This design was run with a modified .lib file in place of the original IHP SG13G2 PDK's. Gate delays, capacitances and power were changed (see the excerpt below), so these are not the results of the original IHP SG13G2. The PDK's .lef, .gds and wire RC files are unchanged.

===== src/rtl/lsu_pkg.sv =====
// Purpose: shared encodings for the load/store unit (sizes, FSM states, latched request).
// Latency: n/a (types, constants and a pure helper function only).
// Backpressure: n/a.
package lsu_pkg;

    // Word-address width of the 128-word data memory.
    localparam int LSU_ADDR_W = 7;

    localparam logic [1:0] SZ_BYTE = 2'd0;
    localparam logic [1:0] SZ_HALF = 2'd1;
    localparam logic [1:0] SZ_WORD = 2'd2;

    typedef enum logic [2:0] {
        IDLE = 3'd0,
        RD   = 3'd1,
        CAP  = 3'd2,
        WR   = 3'd3,
        ERR  = 3'd4,
        RESP = 3'd5
    } lsu_state_e;

    // Request fields held for the whole operation (word address is kept separately
    // because its width follows the ADDR_W parameter).
    typedef struct packed {
        logic       write;
        logic [1:0] size;
        logic       sgn;
        logic [1:0] offset;
        logic       mis;
    } lsu_req_t;

    // Size 3 is always rejected; halves need an even offset, words offset 0.
    function automatic logic is_misaligned(input logic [1:0] size, input logic [1:0] offset);
        return ((size == SZ_HALF) && offset[0]) ||
               ((size == SZ_WORD) && (offset != 2'd0)) ||
               (size == 2'd3);
    endfunction

endpackage


===== src/rtl/lsu_lane_align.sv =====
// Purpose: little-endian lane extraction (with sign/zero extension) and sub-word store merge.
// Latency: purely combinational.
// Backpressure: none; outputs follow inputs.
// Ports: word_i (memory word), wdata_i (right-justified store data), offset_i/size_i/sign_i
//        (access shape), rdata_o (extended load value), merged_o (word with store lane replaced).
module lsu_lane_align
    import lsu_pkg::*;
(
    input  logic [31:0] word_i,
    input  logic [31:0] wdata_i,
    input  logic [1:0]  offset_i,
    input  logic [1:0]  size_i,
    input  logic        sign_i,
    output logic [31:0] rdata_o,
    output logic [31:0] merged_o
);

    function automatic logic [31:0] extract(input logic [31:0] word, input logic [1:0] offset,
                                            input logic [1:0] size, input logic sgn);
        logic [31:0] sh;
        logic [31:0] res;
        sh = word >> {offset, 3'b000};
        case (size)
            SZ_BYTE: res = {{24{sgn & sh[7]}}, sh[7:0]};
            SZ_HALF: res = {{16{sgn & sh[15]}}, sh[15:0]};
            default: res = word;
        endcase
        return res;
    endfunction

    function automatic logic [31:0] merge(input logic [31:0] old_word, input logic [31:0] wdata,
                                          input logic [1:0] offset, input logic [1:0] size);
        logic [31:0] mask;
        logic [31:0] data;
        case (size)
            SZ_BYTE: begin
                mask = 32'h0000_00ff << {offset, 3'b000};
                data = {24'b0, wdata[7:0]} << {offset, 3'b000};
            end
            SZ_HALF: begin
                mask = 32'h0000_ffff << {offset, 3'b000};
                data = {16'b0, wdata[15:0]} << {offset, 3'b000};
            end
            default: begin
                mask = 32'hffff_ffff;
                data = wdata;
            end
        endcase
        return (old_word & ~mask) | (data & mask);
    endfunction

    assign rdata_o  = extract(word_i, offset_i, size_i, sign_i);
    assign merged_o = merge(word_i, wdata_i, offset_i, size_i);

endmodule


===== src/rtl/load_store_unit.sv =====
// Purpose: byte-addressed load/store front end for a word-only data memory (RMW for sub-word stores).
// Latency: acceptance to resp_valid: word store 2, load 3, sub-word store 4, misaligned 2 cycles.
// Backpressure: req_ready only in IDLE (one request outstanding); resp_* is a pulse with no backpressure.
// Ports: req_* request channel, resp_* one-cycle response, mem_* word port to the data memory
//        (mem_data_out valid the cycle after a mem_read cycle).
module load_store_unit
    import lsu_pkg::*;
#(
    parameter int ADDR_W = LSU_ADDR_W,
    parameter int DATA_W = 32
) (
    input  logic              clock,
    input  logic              reset_n,
    input  logic              req_valid,
    output logic              req_ready,
    input  logic              req_write,
    input  logic [1:0]        req_size,
    input  logic              req_signed,
    input  logic [ADDR_W+1:0] req_addr,
    input  logic [DATA_W-1:0] req_wdata,
    output logic              resp_valid,
    output logic [DATA_W-1:0] resp_rdata,
    output logic              resp_misaligned,
    output logic [ADDR_W-1:0] mem_address,
    output logic [DATA_W-1:0] mem_write_data,
    output logic              mem_write,
    output logic              mem_read,
    input  logic [DATA_W-1:0] mem_data_out
);

    lsu_state_e        state_q, state_d;
    lsu_req_t          req_q, req_d;
    logic [ADDR_W-1:0] addr_q, addr_d;
    // Holds the full store word: req_wdata for word stores, the merged word for RMW.
    logic [DATA_W-1:0] wbuf_q, wbuf_d;
    logic [DATA_W-1:0] rdata_q, rdata_d;

    logic [31:0] lane_rdata;
    logic [31:0] lane_merged;

    lsu_lane_align u_lane_align (
        .word_i   (mem_data_out),
        .wdata_i  (wbuf_q),
        .offset_i (req_q.offset),
        .size_i   (req_q.size),
        .sign_i   (req_q.sgn),
        .rdata_o  (lane_rdata),
        .merged_o (lane_merged)
    );

    // State register
    always_ff @(posedge clock or negedge reset_n) begin
        if (!reset_n) begin
            state_q <= IDLE;
            req_q   <= '0;
            addr_q  <= '0;
            wbuf_q  <= '0;
            rdata_q <= '0;
        end else begin
            state_q <= state_d;
            req_q   <= req_d;
            addr_q  <= addr_d;
            wbuf_q  <= wbuf_d;
            rdata_q <= rdata_d;
        end
    end

    // Next-state and datapath
    always_comb begin
        state_d = state_q;
        req_d   = req_q;
        addr_d  = addr_q;
        wbuf_d  = wbuf_q;
        rdata_d = rdata_q;
        case (state_q)
            IDLE: begin
                if (req_valid) begin
                    req_d.write  = req_write;
                    req_d.size   = req_size;
                    req_d.sgn    = req_signed;
                    req_d.offset = req_addr[1:0];
                    req_d.mis    = is_misaligned(req_size, req_addr[1:0]);
                    addr_d       = req_addr[ADDR_W+1:2];
                    wbuf_d       = req_wdata;
                    // Cleared so stores and errors respond with zero data.
                    rdata_d      = '0;
                    if (req_d.mis) begin
                        state_d = ERR;
                    end else if (req_write && (req_size == SZ_WORD)) begin
                        state_d = WR;
                    end else begin
                        state_d = RD;
                    end
                end
            end
            RD:  state_d = CAP;
            CAP: begin
                if (req_q.write) begin
                    wbuf_d  = lane_merged;
                    state_d = WR;
                end else begin
                    rdata_d = lane_rdata;
                    state_d = RESP;
                end
            end
            WR:      state_d = RESP;
            ERR:     state_d = RESP;
            RESP:    state_d = IDLE;
            default: state_d = IDLE;
        endcase
    end

    // Outputs decoded from registered state only. reset_n gates req_ready so the
    // unit never advertises acceptance while held in reset.
    always_comb begin
        req_ready       = (state_q == IDLE) && reset_n;
        mem_read        = (state_q == RD) || (state_q == CAP);
        mem_write       = (state_q == WR);
        mem_address     = (mem_read || mem_write) ? addr_q : '0;
        mem_write_data  = mem_write ? wbuf_q : '0;
        resp_valid      = (state_q == RESP);
        resp_rdata      = resp_valid ? rdata_q : '0;
        resp_misaligned = resp_valid && req_q.mis;
    end

endmodule


===== config.mk =====
export PLATFORM = ihp-sg13g2
export DESIGN_NAME = load_store_unit
export DESIGN_NICKNAME = d
export VERILOG_FILES = /design/src/rtl/lsu_pkg.sv /design/src/rtl/lsu_lane_align.sv /design/src/rtl/load_store_unit.sv
export SDC_FILE = /design/constraint.sdc
export NUM_CORES = 1
export LEC_CHECK = 0
export BUFFER_PORTS_ARGS = -buffer_cell sg13g2_buf_2
export CAP_MARGIN = 20
export CORE_MARGIN = 24
export CORE_UTILIZATION = 49
export CTS_CLUSTER_SIZE = 4
export DETAILED_ROUTE_END_ITERATION = 8
export GPL_ROUTABILITY_DRIVEN = 0
export LIB_FILES = /design/modified/sg13g2_stdcell_typ_1p20V_25C.lib
export PLACE_DENSITY_LB_ADDON = 0.1
export SLEW_MARGIN = 30
export SYNTH_ARGS = -nofsm -noshare
export SYNTH_HDL_FRONTEND = slang
export SYNTH_SLANG_ARGS = --single-unit

===== constraint.sdc =====
create_clock -name clock -period 0.9 [get_ports clock]
set_clock_uncertainty 0.1 [all_clocks]
set_input_delay 0.09 -clock clock [delete_from_list [all_inputs] [get_ports clock]]
set_output_delay 0.09 -clock clock [all_outputs]
set_load 0.01 [all_outputs]

===== ihp-sg13g2_excerpts/config.mk =====
# Excerpt of ihp-sg13g2/config.mk
# The design's config.mk overrides what is set with ?=.
export DONT_USE_CELLS += \
sg13g2_lgcp_1 \
sg13g2_sighold \
sg13g2_slgcp_1 \
sg13g2_dfrbp_2
export CORE_MARGIN ?= 17.5
export PLACE_DENSITY ?= 0.65
export MIN_ROUTING_LAYER    ?= Metal2
export MAX_ROUTING_LAYER    ?= Metal5

===== ihp-sg13g2_excerpts/tech.lef =====
# Excerpt of ihp-sg13g2/lef/sg13g2_tech.lef
LAYER Metal1
  TYPE ROUTING ;
  DIRECTION HORIZONTAL ;
  PITCH 0.42 ;
  WIDTH 0.16 ;
END Metal1
LAYER Metal2
  TYPE ROUTING ;
  DIRECTION VERTICAL ;
  PITCH 0.48 ;
  WIDTH 0.20 ;
END Metal2
LAYER Metal3
  TYPE ROUTING ;
  DIRECTION HORIZONTAL ;
  PITCH 0.42 ;
  WIDTH 0.20 ;
END Metal3
LAYER Metal4
  TYPE ROUTING ;
  DIRECTION VERTICAL ;
  PITCH 0.48 ;
  WIDTH 0.20 ;
END Metal4
LAYER Metal5
  TYPE ROUTING ;
  DIRECTION HORIZONTAL ;
  PITCH 0.42 ;
  WIDTH 0.20 ;
END Metal5
# Excerpt of ihp-sg13g2/lef/sg13g2_stdcell.lef
SITE CoreSite
  CLASS CORE ;
  SIZE 0.48 BY 3.78 ;
END CoreSite

===== ihp-sg13g2_excerpts/setRC.tcl =====
# Excerpt of ihp-sg13g2/setRC.tcl
# kohm/um and pF/um, for estimates until the routed wires are extracted.
set_layer_rc -layer Metal2 -resistance 2.53519E-03 -capacitance 1.69121E-04
set_layer_rc -layer Metal3 -resistance 1.54329E-03 -capacitance 1.82832E-04
set_layer_rc -layer Metal4 -resistance 6.31424E-04 -capacitance 1.66454E-04
set_layer_rc -layer Metal5 -resistance 6.84051E-04 -capacitance 8.57431E-05
set_wire_rc -signal -resistance 2.07259E-03 -capacitance 1.73072E-04
set_wire_rc -clock -resistance 2.48603E-03 -capacitance 1.44812E-04

===== ihp-sg13g2_excerpts/modified/cells.lib =====
/* modified .lib: these are not the original PDK's values */
/* An excerpt, not the whole library; the values are the modified ones that the flow read. Cells:
   for some kinds of gate, the type with the most instances after synthesis (run 1). Some cells of
   the worst setup path after synthesis (run 1) are included. Delay tables are given for some arcs
   of that path, cut to the rows and columns near its slews and loads. Where several tables fit an
   arc's edges, the slowest sets its delay; tables that set no delay on this path are left out.
   Further tables are examples, with their first few index points only. Everything else is left out.
   */
/* /design/modified/sg13g2_stdcell_typ_1p20V_25C.lib (modified) */
library (sg13g2_stdcell_typ_1p20V_25C) {
  delay_model : table_lookup;
  capacitive_load_unit (1,pf);
  leakage_power_unit : "1pW";
  time_unit : "1ns";
  voltage_unit : "1V";
  input_threshold_pct_fall : 50;
  input_threshold_pct_rise : 50;
  nom_voltage : 1.2;
  output_threshold_pct_fall : 50;
  output_threshold_pct_rise : 50;
  slew_lower_threshold_pct_fall : 20;
  slew_lower_threshold_pct_rise : 20;
  slew_upper_threshold_pct_fall : 80;
  slew_upper_threshold_pct_rise : 80;
  power_lut_template (POWER_7x7ds1) {
    variable_1 : input_transition_time;
    variable_2 : total_output_net_capacitance;
  }
  lu_table_template (TIMING_DELAY_7x7ds1) {
    variable_1 : input_net_transition;
    variable_2 : total_output_net_capacitance;
  }
  power_lut_template (passive_POWER_7x1ds1) {
    variable_1 : input_transition_time;
  }
  cell (sg13g2_a22oi_1) {
    area : 10.8486;
    cell_leakage_power : 99.9828;
    pin (Y) {
      direction : "output";
      function : "!((A1*A2)+(B1*B2))";
      max_capacitance : 0.3;
      timing () {
        related_pin : "A1";
        timing_sense : negative_unate;
        timing_type : combinational;
        cell_rise (TIMING_DELAY_7x7ds1) {
          index_1 ("0.0186, 0.0966, 0.174");
          index_2 ("0.001, 0.0234, 0.039");
          values ( \
            "0.0508308, 0.174417, 0.259197", \
            "0.0771063, 0.205725, 0.290855", \
            "0.0927315, 0.231784, 0.317676" \
          );
        }
      }
    }
    pin (A1) {
      direction : "input";
      capacitance : 0.00353812;
    }
    pin (A2) {
      direction : "input";
      capacitance : 0.00352909;
    }
    pin (B1) {
      direction : "input";
      capacitance : 0.00346317;
    }
    pin (B2) {
      direction : "input";
      capacitance : 0.00343754;
    }
  }
  cell (sg13g2_and2_1) {
    area : 9.072;
    cell_leakage_power : 93.5748;
    pin (X) {
      direction : "output";
      function : "(A*B)";
      max_capacitance : 0.3;
      timing () {
        related_pin : "A";
        timing_sense : positive_unate;
        timing_type : combinational;
        cell_rise (TIMING_DELAY_7x7ds1) {
          index_1 ("0.0186, 0.0966, 0.174");
          index_2 ("0.001, 0.0234, 0.039");
          values ( \
            "0.0570158, 0.116171, 0.153755", \
            "0.084699, 0.144691, 0.18221", \
            "0.102865, 0.163568, 0.201281" \
          );
        }
      }
      internal_power () {
        related_pin : "B";
        rise_power (POWER_7x7ds1) {
          index_1 ("0.0186, 0.0966, 0.174");
          index_2 ("0.001, 0.0234");
          values ( \
            "0.00913822, 0.00960888", \
            "0.00884992, 0.00927124", \
            "0.0087974, 0.00914861" \
          );
        }
      }
    }
    pin (A) {
      direction : "input";
      capacitance : 0.00246628;
    }
    pin (B) {
      direction : "input";
      capacitance : 0.00246004;
    }
  }
  cell (sg13g2_buf_2) {
    area : 9.072;
    cell_leakage_power : 101.665;
    pin (X) {
      direction : "output";
      function : "A";
      max_capacitance : 0.6;
    }
    pin (A) {
      direction : "input";
      capacitance : 0.00261926;
    }
  }
  cell (sg13g2_buf_4) {
    area : 14.5152;
    pin (X) {
      direction : "output";
      function : "A";
      max_capacitance : 1.2;
      timing () {
        related_pin : "A";
        timing_sense : positive_unate;
        timing_type : combinational;
        cell_rise (TIMING_DELAY_7x7ds1) {
          index_1 ("0.0186, 0.0966");
          index_2 ("0.001, 0.0936, 0.156");
          values ( \
            "0.0609419, 0.125966, 0.163825", \
            "0.0968033, 0.162844, 0.200506" \
          );
        }
      }
    }
    pin (A) {
      direction : "input";
      capacitance : 0.00370215;
    }
  }
  cell (sg13g2_dfrbpq_1) {
    area : 48.9888;
    cell_leakage_power : 352.256;
    pin (Q) {
      direction : "output";
      function : "IQ";
      max_capacitance : 0.3;
      timing () {
        related_pin : "CLK";
        timing_sense : non_unate;
        timing_type : rising_edge;
        cell_rise (TIMING_DELAY_7x7ds1) {
          index_1 ("0.0186, 0.0966");
          index_2 ("0.001, 0.0234");
          values ( \
            "0.131302, 0.186107", \
            "0.162862, 0.21815" \
          );
        }
      }
    }
    pin (CLK) {
      direction : "input";
      capacitance : 0.00238192;
      internal_power () {
        rise_power (passive_POWER_7x1ds1) {
          index_1 ("0.0186, 0.0966");
          values ( \
            "0.00773276, 0.00746235" \
          );
        }
      }
    }
    pin (D) {
      direction : "input";
      capacitance : 0.00122087;
    }
    pin (RESET_B) {
      direction : "input";
      capacitance : 0.00437453;
    }
    ff (IQ,IQN) {
      clear : "RESET_B'";
      clocked_on : "CLK";
      next_state : "D";
    }
  }
  cell (sg13g2_inv_1) {
    area : 5.4432;
    cell_leakage_power : 47.2524;
    pin (Y) {
      direction : "output";
      function : "!(A)";
      max_capacitance : 0.3;
      timing () {
        related_pin : "A";
        timing_sense : negative_unate;
        timing_type : combinational;
        cell_rise (TIMING_DELAY_7x7ds1) {
          index_1 ("0.0186, 0.0966");
          index_2 ("0.001, 0.0234");
          values ( \
            "0.0205647, 0.0848969", \
            "0.0398334, 0.127379" \
          );
        }
      }
    }
    pin (A) {
      direction : "input";
      capacitance : 0.00335492;
    }
  }
  cell (sg13g2_mux2_1) {
    area : 18.144;
    cell_leakage_power : 160.12;
    pin (X) {
      direction : "output";
      function : "(!S*A0)+(S*A1)";
      max_capacitance : 0.3;
      timing () {
        related_pin : "S";
        timing_sense : negative_unate;
        timing_type : combinational;
        when : "(A0 * !A1)";
        cell_fall (TIMING_DELAY_7x7ds1) {
          index_1 ("0.0186, 0.0966, 0.174");
          index_2 ("0.001, 0.0234, 0.039");
          values ( \
            "0.152468, 0.225152, 0.264892", \
            "0.189191, 0.261797, 0.301671", \
            "0.212593, 0.285068, 0.325106" \
          );
        }
      }
    }
    pin (A0) {
      direction : "input";
      capacitance : 0.00308641;
    }
    pin (A1) {
      direction : "input";
      capacitance : 0.00320192;
    }
    pin (S) {
      direction : "input";
      capacitance : 0.00560584;
    }
  }
  cell (sg13g2_nand2_1) {
    area : 7.2576;
    cell_leakage_power : 64.9965;
    pin (Y) {
      direction : "output";
      function : "!(A*B)";
      max_capacitance : 0.3;
      timing () {
        related_pin : "A";
        timing_sense : negative_unate;
        timing_type : combinational;
        cell_rise (TIMING_DELAY_7x7ds1) {
          index_1 ("0.0186, 0.0966");
          index_2 ("0.001, 0.0234");
          values ( \
            "0.0168113, 0.0642766", \
            "0.0323421, 0.0958396" \
          );
        }
      }
    }
    pin (A) {
      direction : "input";
      capacitance : 0.00305909;
    }
    pin (B) {
      direction : "input";
      capacitance : 0.00315681;
    }
  }
  cell (sg13g2_nor2_2) {
    area : 10.8864;
    pin (Y) {
      direction : "output";
      function : "!(A+B)";
      max_capacitance : 0.3;
      timing () {
        related_pin : "B";
        timing_sense : negative_unate;
        timing_type : combinational;
        cell_rise (TIMING_DELAY_7x7ds1) {
          index_1 ("0.0186, 0.0966, 0.174");
          index_2 ("0.001, 0.0234, 0.039");
          values ( \
            "0.0239169, 0.0764742, 0.111631", \
            "0.0397204, 0.102596, 0.138542", \
            "0.0478524, 0.124442, 0.163567" \
          );
        }
      }
    }
    pin (A) {
      direction : "input";
      capacitance : 0.00510692;
    }
    pin (B) {
      direction : "input";
      capacitance : 0.0049318;
    }
  }
  cell (sg13g2_nor3_1) {
    area : 9.072;
    cell_leakage_power : 47.5421;
    pin (Y) {
      direction : "output";
      function : "!(A+B+C)";
      max_capacitance : 0.3;
    }
    pin (A) {
      direction : "input";
      capacitance : 0.00264966;
    }
    pin (B) {
      direction : "input";
      capacitance : 0.00265959;
    }
    pin (C) {
      direction : "input";
      capacitance : 0.00255091;
    }
  }
  cell (sg13g2_o21ai_1) {
    area : 9.072;
    cell_leakage_power : 98.7792;
    pin (Y) {
      direction : "output";
      function : "!((A1+A2)*B1)";
      max_capacitance : 0.3;
      timing () {
        related_pin : "A1";
        timing_sense : negative_unate;
        timing_type : combinational;
        cell_fall (TIMING_DELAY_7x7ds1) {
          index_1 ("0.0186, 0.0966");
          index_2 ("0.001, 0.0234");
          values ( \
            "0.0472696, 0.144212", \
            "0.0746764, 0.180086" \
          );
        }
      }
      internal_power () {
        related_pin : "B1";
        rise_power (POWER_7x7ds1) {
          index_1 ("0.0186, 0.0966");
          index_2 ("0.001, 0.0234, 0.039");
          values ( \
            "0.00186423, 0.00242956, 0.00242117", \
            "0.00169541, 0.00216974, 0.00221264" \
          );
        }
      }
    }
    pin (A1) {
      direction : "input";
      capacitance : 0.0028321;
    }
    pin (A2) {
      direction : "input";
      capacitance : 0.0028061;
    }
    pin (B1) {
      direction : "input";
      capacitance : 0.00269609;
    }
  }
  cell (sg13g2_or2_1) {
    area : 9.072;
    cell_leakage_power : 79.2775;
    pin (X) {
      direction : "output";
      function : "(A+B)";
      max_capacitance : 0.3;
      timing () {
        related_pin : "A";
        timing_sense : positive_unate;
        timing_type : combinational;
        cell_rise (TIMING_DELAY_7x7ds1) {
          index_1 ("0.0186, 0.0966");
          index_2 ("0.001, 0.0234, 0.039");
          values ( \
            "0.0546757, 0.118671, 0.160801", \
            "0.0907245, 0.155227, 0.197409" \
          );
        }
      }
    }
    pin (A) {
      direction : "input";
      capacitance : 0.00246875;
    }
    pin (B) {
      direction : "input";
      capacitance : 0.00229712;
    }
  }
  cell (sg13g2_xnor2_1) {
    area : 14.5152;
    cell_leakage_power : 87.6452;
    pin (Y) {
      direction : "output";
      function : "!(A^B)";
      max_capacitance : 0.3;
      timing () {
        related_pin : "A";
        timing_sense : non_unate;
        timing_type : combinational;
        cell_rise (TIMING_DELAY_7x7ds1) {
          index_1 ("0.0186, 0.0966");
          index_2 ("0.001, 0.0234");
          values ( \
            "0.0369893, 0.126762", \
            "0.0557177, 0.148636" \
          );
        }
      }
    }
    pin (A) {
      direction : "input";
      capacitance : 0.00511583;
    }
    pin (B) {
      direction : "input";
      capacitance : 0.00463036;
    }
  }
}

(results with the modified .lib)
# ---- Use of the excerpt's cells after synthesis (run 1)
# cell_type n area_um2
set synth_cell_usage {}
lappend synth_cell_usage {o21ai_1 101 916.3}
lappend synth_cell_usage {dfrbpq_1 81 3968.1}
lappend synth_cell_usage {and2_1 59 535.2}
lappend synth_cell_usage {a22oi_1 39 423.1}
lappend synth_cell_usage {buf_2 35 317.5}
lappend synth_cell_usage {nand2_1 35 254.0}
lappend synth_cell_usage {mux2_1 27 489.9}
lappend synth_cell_usage {inv_1 22 119.8}
lappend synth_cell_usage {nor3_1 19 172.4}
lappend synth_cell_usage {or2_1 10 90.7}
lappend synth_cell_usage {buf_4 7 101.6}
lappend synth_cell_usage {nor2_2 3 32.7}
lappend synth_cell_usage {xnor2_1 1 14.5}
lappend synth_cell_usage {{other types (17)} 162 1716.4}
lappend synth_cell_usage {{all cells} 601 9152.2}

# ---- Worst setup path after synthesis (run 1), arc by arc
# Ideal clock, no wire load.
dict set report synth_path_start {
  path_type {register -> register}
  launch_clock_arrival_ns 0.0000
}
# cell_type pins edges in_slew_ns load_cap_pF arc_delay_ns out_arrival_ns
set synth_path_arcs {}
lappend synth_path_arcs {dfrbpq_1 CLK->Q rise->rise 0.0000 0.0039 0.1308 0.1308}
lappend synth_path_arcs {buf_4 A->X rise->rise 0.0236 0.0304 0.0839 0.2147}
lappend synth_path_arcs {mux2_1 S->X rise->fall 0.0406 0.0062 0.1797 0.3944}
lappend synth_path_arcs {mux2_1 A1->X fall->fall 0.0482 0.0048 0.1339 0.5283}
lappend synth_path_arcs {nor2_2 B->Y fall->rise 0.0450 0.0201 0.0771 0.6054}
lappend synth_path_arcs {buf_2 A->X rise->rise 0.0789 0.0291 0.1106 0.7160}
lappend synth_path_arcs {o21ai_1 A1->Y rise->fall 0.0610 0.0012 0.0632 0.7792}
dict set report synth_capture {
  arrival_time_ns 0.7792
  required_time_ns 0.6971
  path_slack_ns -0.0821
}

(results with the modified .lib)
==> run metrics, run 1 <==
result of the run=complete, but fails checks; failing checks=max-fanout violations, negative setup slack; instance count of the mapped netlist=601; synthesized netlist net count=681; Max-slew headroom=0.909; final count of hold timing violations=0; number of pins with negative max-slew slack in the final report=0; static leakage=0.251 uW; row count=35; fin cells=995; routed wl Metal4=2.46 mm; Final setup violation count=154; ratio of final minimum period to clock period=1.33; clock network power share=0.153; worst reg2reg setup slack=-0.18 ns; most common cell after layout, fill and taps aside=sg13g2_buf_2; CTS Buf Count=17; post-placement setup slack=-0.212 ns; Worst Setup End Kind=output pin; HPWL after DPL=22.7 mm; average wire per cell in the routed design=31.3 um; number of max-fanout violations in the final report=1; sequential share of power=0.314; Vias per Instance=6.36; io pins=156; post-synthesis register bit count=81; slowest CP cell=sg13g2_dfrbpq_2; layout overhead on the synthesized area=58.2%; peak fanout along the critical path=5; clk buf depth=2; Metal3 WL post-DR=13.0 mm; largest net degree at the start of global routing=17; Via Count=6329; grt total ovfl=0; Syn Area/Cell=15.2 um2; number of remaining DRC errors=0; area of the mapped netlist=9150 um2; Antenna diodes=0; CTS tree=built; worst voltage drop across the vdd grid=34800 uV; aggregate global-route resource usage=0.118; highest-count cells in the layout ignoring fill and taps=sg13g2_buf_2 (213), sg13g2_o21ai_1 (101), sg13g2_buf_1 (82), sg13g2_dlygate4sd3_1 (78), sg13g2_dfrbpq_1 (77); number of global-route vias before repair=6136; area of the core region=18000 um2; fraction of final layout cells sized beyond drive strength 1=0.352; Cells on Worst Hold Path=4; number of warning messages in the yosys log=1; Metal2 wire length=15.7 mm; clock latency of the later-clocked register in the worst-skew pair=0.29 ns; signal arrival time at the worst endpoint=1.01 ns; shortest clock period the worst path allows after layout=1.20 ns; Max Clk Rate=833 MHz; starting DRC count in detailed routing=506; worst path required time=0.71 ns; switching component of the power=6420 uW; maximum level of the CTS H-tree=4; total wirelength of the detailed-routed design=31.2 mm; total power consumption of the routed design=17500 uW; First-pass DRT Iterations=5; start-to-end type of the worst setup path=reg -> out; Buffers on Ports=155; DIE WIDTH=185 um; setup slack after layout=-0.301 ns; # nets final=1062; stage delay of the slowest cell on the critical path=0.17 ns; count of unique library cells instantiated by Yosys=30; P per Cell Area=1210 nW/um2; Worst Hold Slack=0.0233 ns; first-pass GRT wire length=45.1 mm; fraction of power spent switching nets=0.368; number of antenna violations at the first check in global routing=0; ANT nets after route=0; total number of tap cells=0; clk root buf=sg13g2_buf_4; filler cell count in the final layout=674; clock edge transition at the registers on the reported setup and hold paths=0.03 ns; cell internal pwr=11100 uW; share of the yosys chip area belonging to registers=0.434; slew at the pin closest to its max-slew limit=0.228 ns; Hold Path Class=in -> reg; Initial Util=0.508; Logic pwr share=0.533; cells traversed along the worst timing path=nand2b_2, buf_8, buf_8, nor2_2, buf_2, and2_1, buf_2; area of the die=34100 um2; Worst Setup Start Kind=flip-flop; MaxCap Viol Count=0; height of the die=185 um; placed instance count=856; RSZ-0062 raised after global routing=true; Clock Sinks=81; number of cells on the worst reg-to-reg path=7
layer usage:
layer / vias to the layer above / track usage / part of all wire
Metal1: 2987 / - / -
Metal2: 2937 / 0.303 / 0.50
Metal3: 393 / 0.176 / 0.42
Metal4: 12 / 0.00702 / 0.079
Metal5: - / 0 / 0.0026
Yosys cell counts (all sizes together):
library cell  instances  share of area
a21o                 10          0.014
a21oi                14          0.016
a221oi               35          0.056
a22oi                39          0.046
and2                 59          0.058
and4                  1         0.0016
buf                  60          0.062
dfrbpq               81           0.43
inv                  23          0.014
mux2                 27          0.054
nand2                35          0.028
nand2b               27          0.027
nand3                18          0.018
nand3b                4         0.0056
nand4                 3         0.0036
nor2                 22          0.019
nor2b                 8         0.0079
nor3                 21          0.022
o21ai               101           0.10
or2                  10         0.0099
or4                   1         0.0016
xnor2                 1         0.0016
xor2                  1         0.0016
through the flow:
stage                      util  instance area (um2)  TNS (ns)
after global routing      0.803                14500    -38.10
after CTS                 0.776                14000    -27.25
after global placement    0.647                11700     -9.65
after detailed placement  0.647                11700    -12.95
after floorplan               -                 9270     -1.92
final                     0.803                14500    -30.59
repair_timing:
item                                    CTS  global route
hold endpoints to repair                 81             0
resized for setup                        66            59
endpoints found under the setup margin  154           154
hold buffers                             78             0
pin swaps                                49            30
setup buffers                            17            19
power groups by stage:
stage          Sequential (uW)  Combinational, uW  Clock (uW)
2_1_floorplan             5190               4490           0
3_3_place_gp              5420               7000           0
5_1_grt                   5590               9950        2820
6_report                  5480               9320        2670
3_5_place_dp              5450               7210           0
4_1_cts                   5450               8310        2650
worst max-delay path, delay by kind of cell (launching register included):
kind          cells  cell delay, ns
buf+inv           4            0.31
flops             1            0.17
simple gates      3            0.25
worst paths after layout:
check / startpoint / to
max: state_q[2] / mem_write_data[12]
min: mem_data_out[7] / rdata_q[7]
max in group asynchronous: reset_n / req_q[5]
min in group asynchronous: reset_n / addr_q[3]
min reg2reg: rdata_q[2] / rdata_q[2]
max reg2reg: state_q[2] / wbuf_q[0]
state kept, by name, indices dropped and copies added, names as in the netlist:
name     cells
state_q      3
rdata_q     32
req_q        7
wbuf_q      32
addr_q       7
cells by family after synthesis:
group,synth area share
compound gates,0.232
flops,0.434
mux,0.0535
xor+xnor,0.00317
buf+inv,0.0757
simple gates,0.202
layout make-up:
cell class              instances  area [um2]  area share
clock buffers                  32         528      0.0365
inverters                      23         138     0.00952
multi-input cells             437        4680       0.324
repair buffers                422        5150       0.356
flip-flops and latches         81        3980       0.275
(Power assumes the default switching activity.)
==> inputs of run 2 (changes only) <==
--- a/config.mk
+++ b/config.mk
@@ -7,6 +7,7 @@
 export LEC_CHECK = 0
 export BUFFER_PORTS_ARGS = -buffer_cell sg13g2_buf_2
 export CAP_MARGIN = 20
+export CORE_ASPECT_RATIO = 1.75
 export CORE_MARGIN = 24
 export CORE_UTILIZATION = 49
 export CTS_CLUSTER_SIZE = 4
(results with the modified .lib)
==> run metrics, run 2 (same netlist as run 1, synthesis figures left out) <==
result of the run=complete, but fails checks; failing checks=max-fanout violations, negative setup slack; DIE WIDTH=151 um; registers with the highest flip-flop counts=rdata_q (32), wbuf_q (32); total wirelength of the detailed-routed design=32.2 mm; P per Cell Area=1270 nW/um2; slowest CP cell=sg13g2_dfrbpq_2; library cell appearing most often on the critical path=sg13g2_buf_2; cell type group with the largest total delay on the critical path=simple AND/OR/NAND/NOR gates; MaxCap Viol Count=0; Finished Core Util=0.808; clock network power share=0.222; signal arrival time at the worst endpoint=1.01 ns; ratio of final minimum period to clock period=1.34; filler cell count in the final layout=693; maximum level of the CTS H-tree=4; worst path required time=0.71 ns; highest-count cells in the layout ignoring fill and taps=sg13g2_buf_2 (214), sg13g2_o21ai_1 (101), sg13g2_buf_1 (88), sg13g2_dfrbpq_1 (77), sg13g2_dlygate4sd3_1 (76); start-to-end type of the worst setup path=reg -> out; sequential share of power=0.294; buffers and inverters on the worst path=3; CTS tree=built; grt total ovfl=0; Initial Util=0.499; fin cells=1006; Via Count=6514; CTS Buf Count=17; ANT nets after route=0; Area after DPL=11700 um2; Worst Setup Start Kind=flip-flop; Antenna diodes=0; io pins=156; clk root buf=sg13g2_buf_8; # nets final=1073; fraction of final layout cells sized beyond drive strength 1=0.340; peak fanout along the critical path=5; final instance area=14800 um2; area of the die=34600 um2; First-pass DRT Iterations=5; slew at the pin closest to its max-slew limit=0.193 ns; largest net degree at the start of global routing=17; clock edge transition at the registers on the reported setup and hold paths=0.02 ns; Max-slew headroom=0.923; Vias per Instance=6.48; Buffers on Ports=155; clock latency of the later-clocked register in the worst-skew pair=0.25 ns; Worst Setup End Kind=output pin; number of remaining DRC errors=0; static leakage=0.252 uW; Worst Hold Slack=0.0345 ns; shortest clock period the worst path allows after layout=1.20 ns; number of global-route vias before repair=6100; row count=47; Clock Sinks=81; stage delay of the slowest cell on the critical path=0.17 ns; number of max-fanout violations in the final report=1; Hold Path Class=in -> reg; aggregate global-route resource usage=0.121; Max Clk Rate=832 MHz; number of pins with negative max-slew slack in the final report=0; worst voltage drop across the vdd grid=16900 uV; HPWL after DPL=23.5 mm; switching component of the power=6560 uW; setup slack after layout=-0.302 ns; first-pass GRT wire length=46.3 mm; final count of hold timing violations=0; total number of tap cells=0; clk buf depth=2; RSZ-0062 raised after global routing=true; height of the die=229 um; starting DRC count in detailed routing=748; Logic pwr share=0.485; area of the core region=18300 um2; cells traversed along the worst timing path=nand2b_2, buf_2, nor2_2, buf_2, and2_1, buf_2; placed instance count=867; cell internal pwr=12300 uW; total power consumption of the routed design=18800 uW; Final setup violation count=154; number of antenna violations at the first check in global routing=0; fraction of power spent switching nets=0.348; layout overhead on the synthesized area=61.8%; average wire per cell in the routed design=32.0 um; most common cell after layout, fill and taps aside=sg13g2_buf_2
==> run 2: layout make-up <==
type                    instances  area [um2]  area share
clock buffers                  32         885      0.0598
multi-input cells             437        4640       0.313
repair buffers                433        5180       0.350
flip-flops and latches         81        3980       0.268
inverters                      23         134     0.00907
==> run 2: timing repair <==
item / 4_1_cts / 5_1_grt
endpoints found under the setup margin: 154 / 154
pin swaps: 50 / 46
gates resized for setup: 48 / 55
setup buffers: 26 / 17
hold endpoints to repair: 72 / 0
hold buffers: 76 / 0
==> run 2: per-layer routing <==
| layer | GRT usage | vias to the layer above | wire length (um) |
|---|---|---|---|
| Metal1 | - | 3022 | - |
| Metal2 | 0.336 | 3051 | 16500 |
| Metal3 | 0.161 | 439 | 12300 |
| Metal4 | 0.0103 | 2 | 3300 |
| Metal5 | 0 | - | 12 |
==> run 2: metrics by stage <==
step / TNS, ns / setup WS, ns
2_1_floorplan: -1.92 / -0.0525
3_3_place_gp: -14.06 / -0.170
3_5_place_dp: -16.48 / -0.218
4_1_cts: -27.23 / -0.279
5_1_grt: -41.12 / -0.353
6_report: -32.47 / -0.302
==> run 2: worst paths after layout <==
path,end,cells after the start,slack (ns),startpoint
setup / recovery,mem_write_data[12],6,-0.30,state_q[2]
hold / removal,rdata_q[23],4,0.03,mem_data_out[23]
setup reg to reg,wbuf_q[9],8,-0.29,state_q[0]
hold reg to reg,rdata_q[0],2,0.14,rdata_q[0]
max in group asynchronous,rdata_q[23],5,0.04,reset_n
min in group asynchronous,rdata_q[20],2,0.05,reset_n
==> run 2: worst reg2reg max path, stage delays in order (launching register included) <==
cell and delay [ns]:
sg13g2_dfrbpq_2 0.17, sg13g2_buf_1 0.07, sg13g2_buf_1 0.06, sg13g2_or2_1 0.12, sg13g2_buf_2 0.09, sg13g2_a21o_2 0.19, sg13g2_buf_2 0.10, sg13g2_o21ai_1 0.11
sg13g2_o21ai_1 0.07
==> run 2: power groups by stage <==
stage,combinational [uW],sequential (uW),clock (uW)
after floorplan,4490,5190,0
after global placement,7000,5470,0
after detailed placement,7230,5500,0
after CTS,8180,5490,4170
after global routing,9790,5620,4310
final,9130,5530,4170
==> inputs of run 3 (changes only) <==
--- a/config.mk
+++ b/config.mk
@@ -9,12 +9,13 @@
 export CAP_MARGIN = 20
 export CORE_ASPECT_RATIO = 1.75
 export CORE_MARGIN = 24
-export CORE_UTILIZATION = 49
+export CORE_UTILIZATION = 52
 export CTS_CLUSTER_SIZE = 4
 export DETAILED_ROUTE_END_ITERATION = 8
 export GPL_ROUTABILITY_DRIVEN = 0
 export LIB_FILES = /design/modified/sg13g2_stdcell_typ_1p20V_25C.lib
 export PLACE_DENSITY_LB_ADDON = 0.1
+export SKIP_LAST_GASP = 1
 export SLEW_MARGIN = 30
 export SYNTH_ARGS = -nofsm -noshare
 export SYNTH_HDL_FRONTEND = slang
==> constraint.sdc (replaced) <==
create_clock -name clock -period 1.4 [get_ports clock]
set_clock_uncertainty 0.1 [all_clocks]
set_input_delay 0.14 -clock clock [delete_from_list [all_inputs] [get_ports clock]]
set_output_delay 0.14 -clock clock [all_outputs]
set_load 0.01 [all_outputs]
(results with the modified .lib)
==> run metrics, run 3 (same netlist as run 1, synthesis figures left out) <==
Hold Path Class=in -> reg; Metal2 wire length=13.9 mm; Max-slew headroom=0.825; number of antenna violations at the first check in global routing=0; slowest CP cell=sg13g2_dfrbpq_1; clock latency of the later-clocked register in the worst-skew pair=0.25 ns; registers with the highest flip-flop counts=rdata_q (32), wbuf_q (32); static leakage=0.269 uW; start-to-end type of the worst setup path=reg -> out; most common cell after layout, fill and taps aside=sg13g2_buf_2; Worst Setup End Kind=output pin; failing checks=max-fanout violations; clk buf depth=2; slew at the pin closest to its max-slew limit=0.440 ns; largest net degree at the start of global routing=17; Vias per Instance=6.40; Max Clk Rate=762 MHz; io pins=156; number of remaining DRC errors=0; First-pass DRT Iterations=5; Via Count=5509; stage delay of the slowest cell on the critical path=0.19 ns; CTS tree=built; DIE WIDTH=148 um; total number of tap cells=0; area of the die=33100 um2; starting DRC count in detailed routing=453; maximum level of the CTS H-tree=4; final instance area=12300 um2; highest-count cells in the layout ignoring fill and taps=sg13g2_buf_2 (183), sg13g2_o21ai_1 (101), sg13g2_dfrbpq_1 (81), sg13g2_buf_1 (69), sg13g2_and2_1 (59); # nets final=928; HPWL after DPL=21.8 mm; first-pass GRT wire length=40.2 mm; filler cell count in the final layout=781; Area after DPL=10600 um2; number of pins with negative max-slew slack in the final report=0; total wirelength of the detailed-routed design=27.3 mm; number of max-fanout violations in the final report=1; Final setup violation count=0; aggregate global-route resource usage=0.110; ratio of final minimum period to clock period=0.937; CTS Buf Count=17; average wire per cell in the routed design=31.7 um; worst voltage drop across the vdd grid=8310 uV; Metal3 WL post-DR=11.1 mm; height of the die=224 um; layout overhead on the synthesized area=34.8%; final count of hold timing violations=0; row count=45; routed wl Metal4=2.34 mm; result of the run=complete, but fails checks; worst path required time=1.16 ns; shortest clock period the worst path allows after layout=1.31 ns; clock edge transition at the registers on the reported setup and hold paths=0.02 ns; area of the core region=17000 um2; peak fanout along the critical path=8; Worst Setup Start Kind=flip-flop; signal arrival time at the worst endpoint=1.07 ns; library cell appearing most often on the critical path=sg13g2_buf_2; ANT nets after route=0; Initial Util=0.539; number of global-route vias before repair=5417; Buffers on Ports=155; Clock Sinks=81; P per Cell Area=818 nW/um2; buffers and inverters on the worst path=4; MaxCap Viol Count=0; fraction of final layout cells sized beyond drive strength 1=0.246; Antenna diodes=0; clk root buf=sg13g2_buf_8; Worst Hold Slack=0.0111 ns; cell type group with the largest total delay on the critical path=buffers and inverters; worst reg2reg setup slack=0.11 ns; cells traversed along the worst timing path=inv_1, buf_2, nor2_2, buf_2, and2_1, buf_2; grt total ovfl=0
-- run 3: changes by cell type in the layout (fill, tap and decap cells not counted), moves of 13 or more --
cell                  before  now
sg13g2_buf_1              88   69
sg13g2_buf_2             214  183
sg13g2_nor3_2             16    3
sg13g2_nor3_1              5   18
sg13g2_dlygate4sd3_1      76   50
sg13g2_buf_8              40    1
sg13g2_buf_4              27    1
-- run 3: path summary, 6_finish.rpt --
| check | start | end | cells after the start |
|---|---|---|---|
| setup / recovery | state_q[0] | mem_write_data[27] | 6 |
| hold reg to reg | rdata_q[0] | rdata_q[0] | 2 |
| max in group asynchronous | reset_n | wbuf_q[27] | 4 |
| hold / removal | mem_data_out[17] | wbuf_q[17] | 3 |
| setup reg to reg | state_q[1] | wbuf_q[21] | 4 |
| min in group asynchronous | reset_n | rdata_q[7] | 2 |
-- run 3: metal layers --
layer,up-vias,part of all wire,global-route usage
Metal3,268,0.41,0.156
Metal5,-,0.000037,0
Metal1,2717,-,-
Metal2,2522,0.51,0.281
Metal4,2,0.086,0.0177
-- run 3: where the power goes --
part           internal [uW]  switching (uW)
Clock                   1890             749
Sequential              3100             452
Combinational           1500            2410
-- run 3: per-stage QoR --
stage	instances	setup slack, ns	setup TNS, ns	total power, uW	util
after floorplan	601	0.418	0	6070	-
after global placement	776	0.205	0	7140	0.623
after detailed placement	776	0.152	0	7270	0.623
after CTS	856	0.00603	0	10000	0.722
after global routing	861	-0.00795	-0.0243	10700	0.726
final	861	0.0884	0	10100	0.726
-- run 3: final cells by class --
cell class | instances | area (um2) | area share
sequential | 81 | 3970 | 0.322
clock buffer | 32 | 885 | 0.0718
timing repair buffer | 288 | 2860 | 0.232
inverter | 23 | 127 | 0.0103
multi-input combinational | 437 | 4500 | 0.365
-- run 3: worst register-to-register path, stage delays in order (launching register included) --
cell and delay [ns]:
sg13g2_dfrbpq_1 0.18, sg13g2_nor2b_1 0.15, sg13g2_nand2_1 0.15, sg13g2_o21ai_1 0.40, sg13g2_a221oi_1 0.18
-- run 3: what timing repair did --
item,4_1_cts,5_1_grt
setup endpoints to repair,17,39
gates resized for setup,3,6
pin swaps,0,1
setup buffers,0,3
endpoints found under the hold margin,48,2
hold buffers,48,2
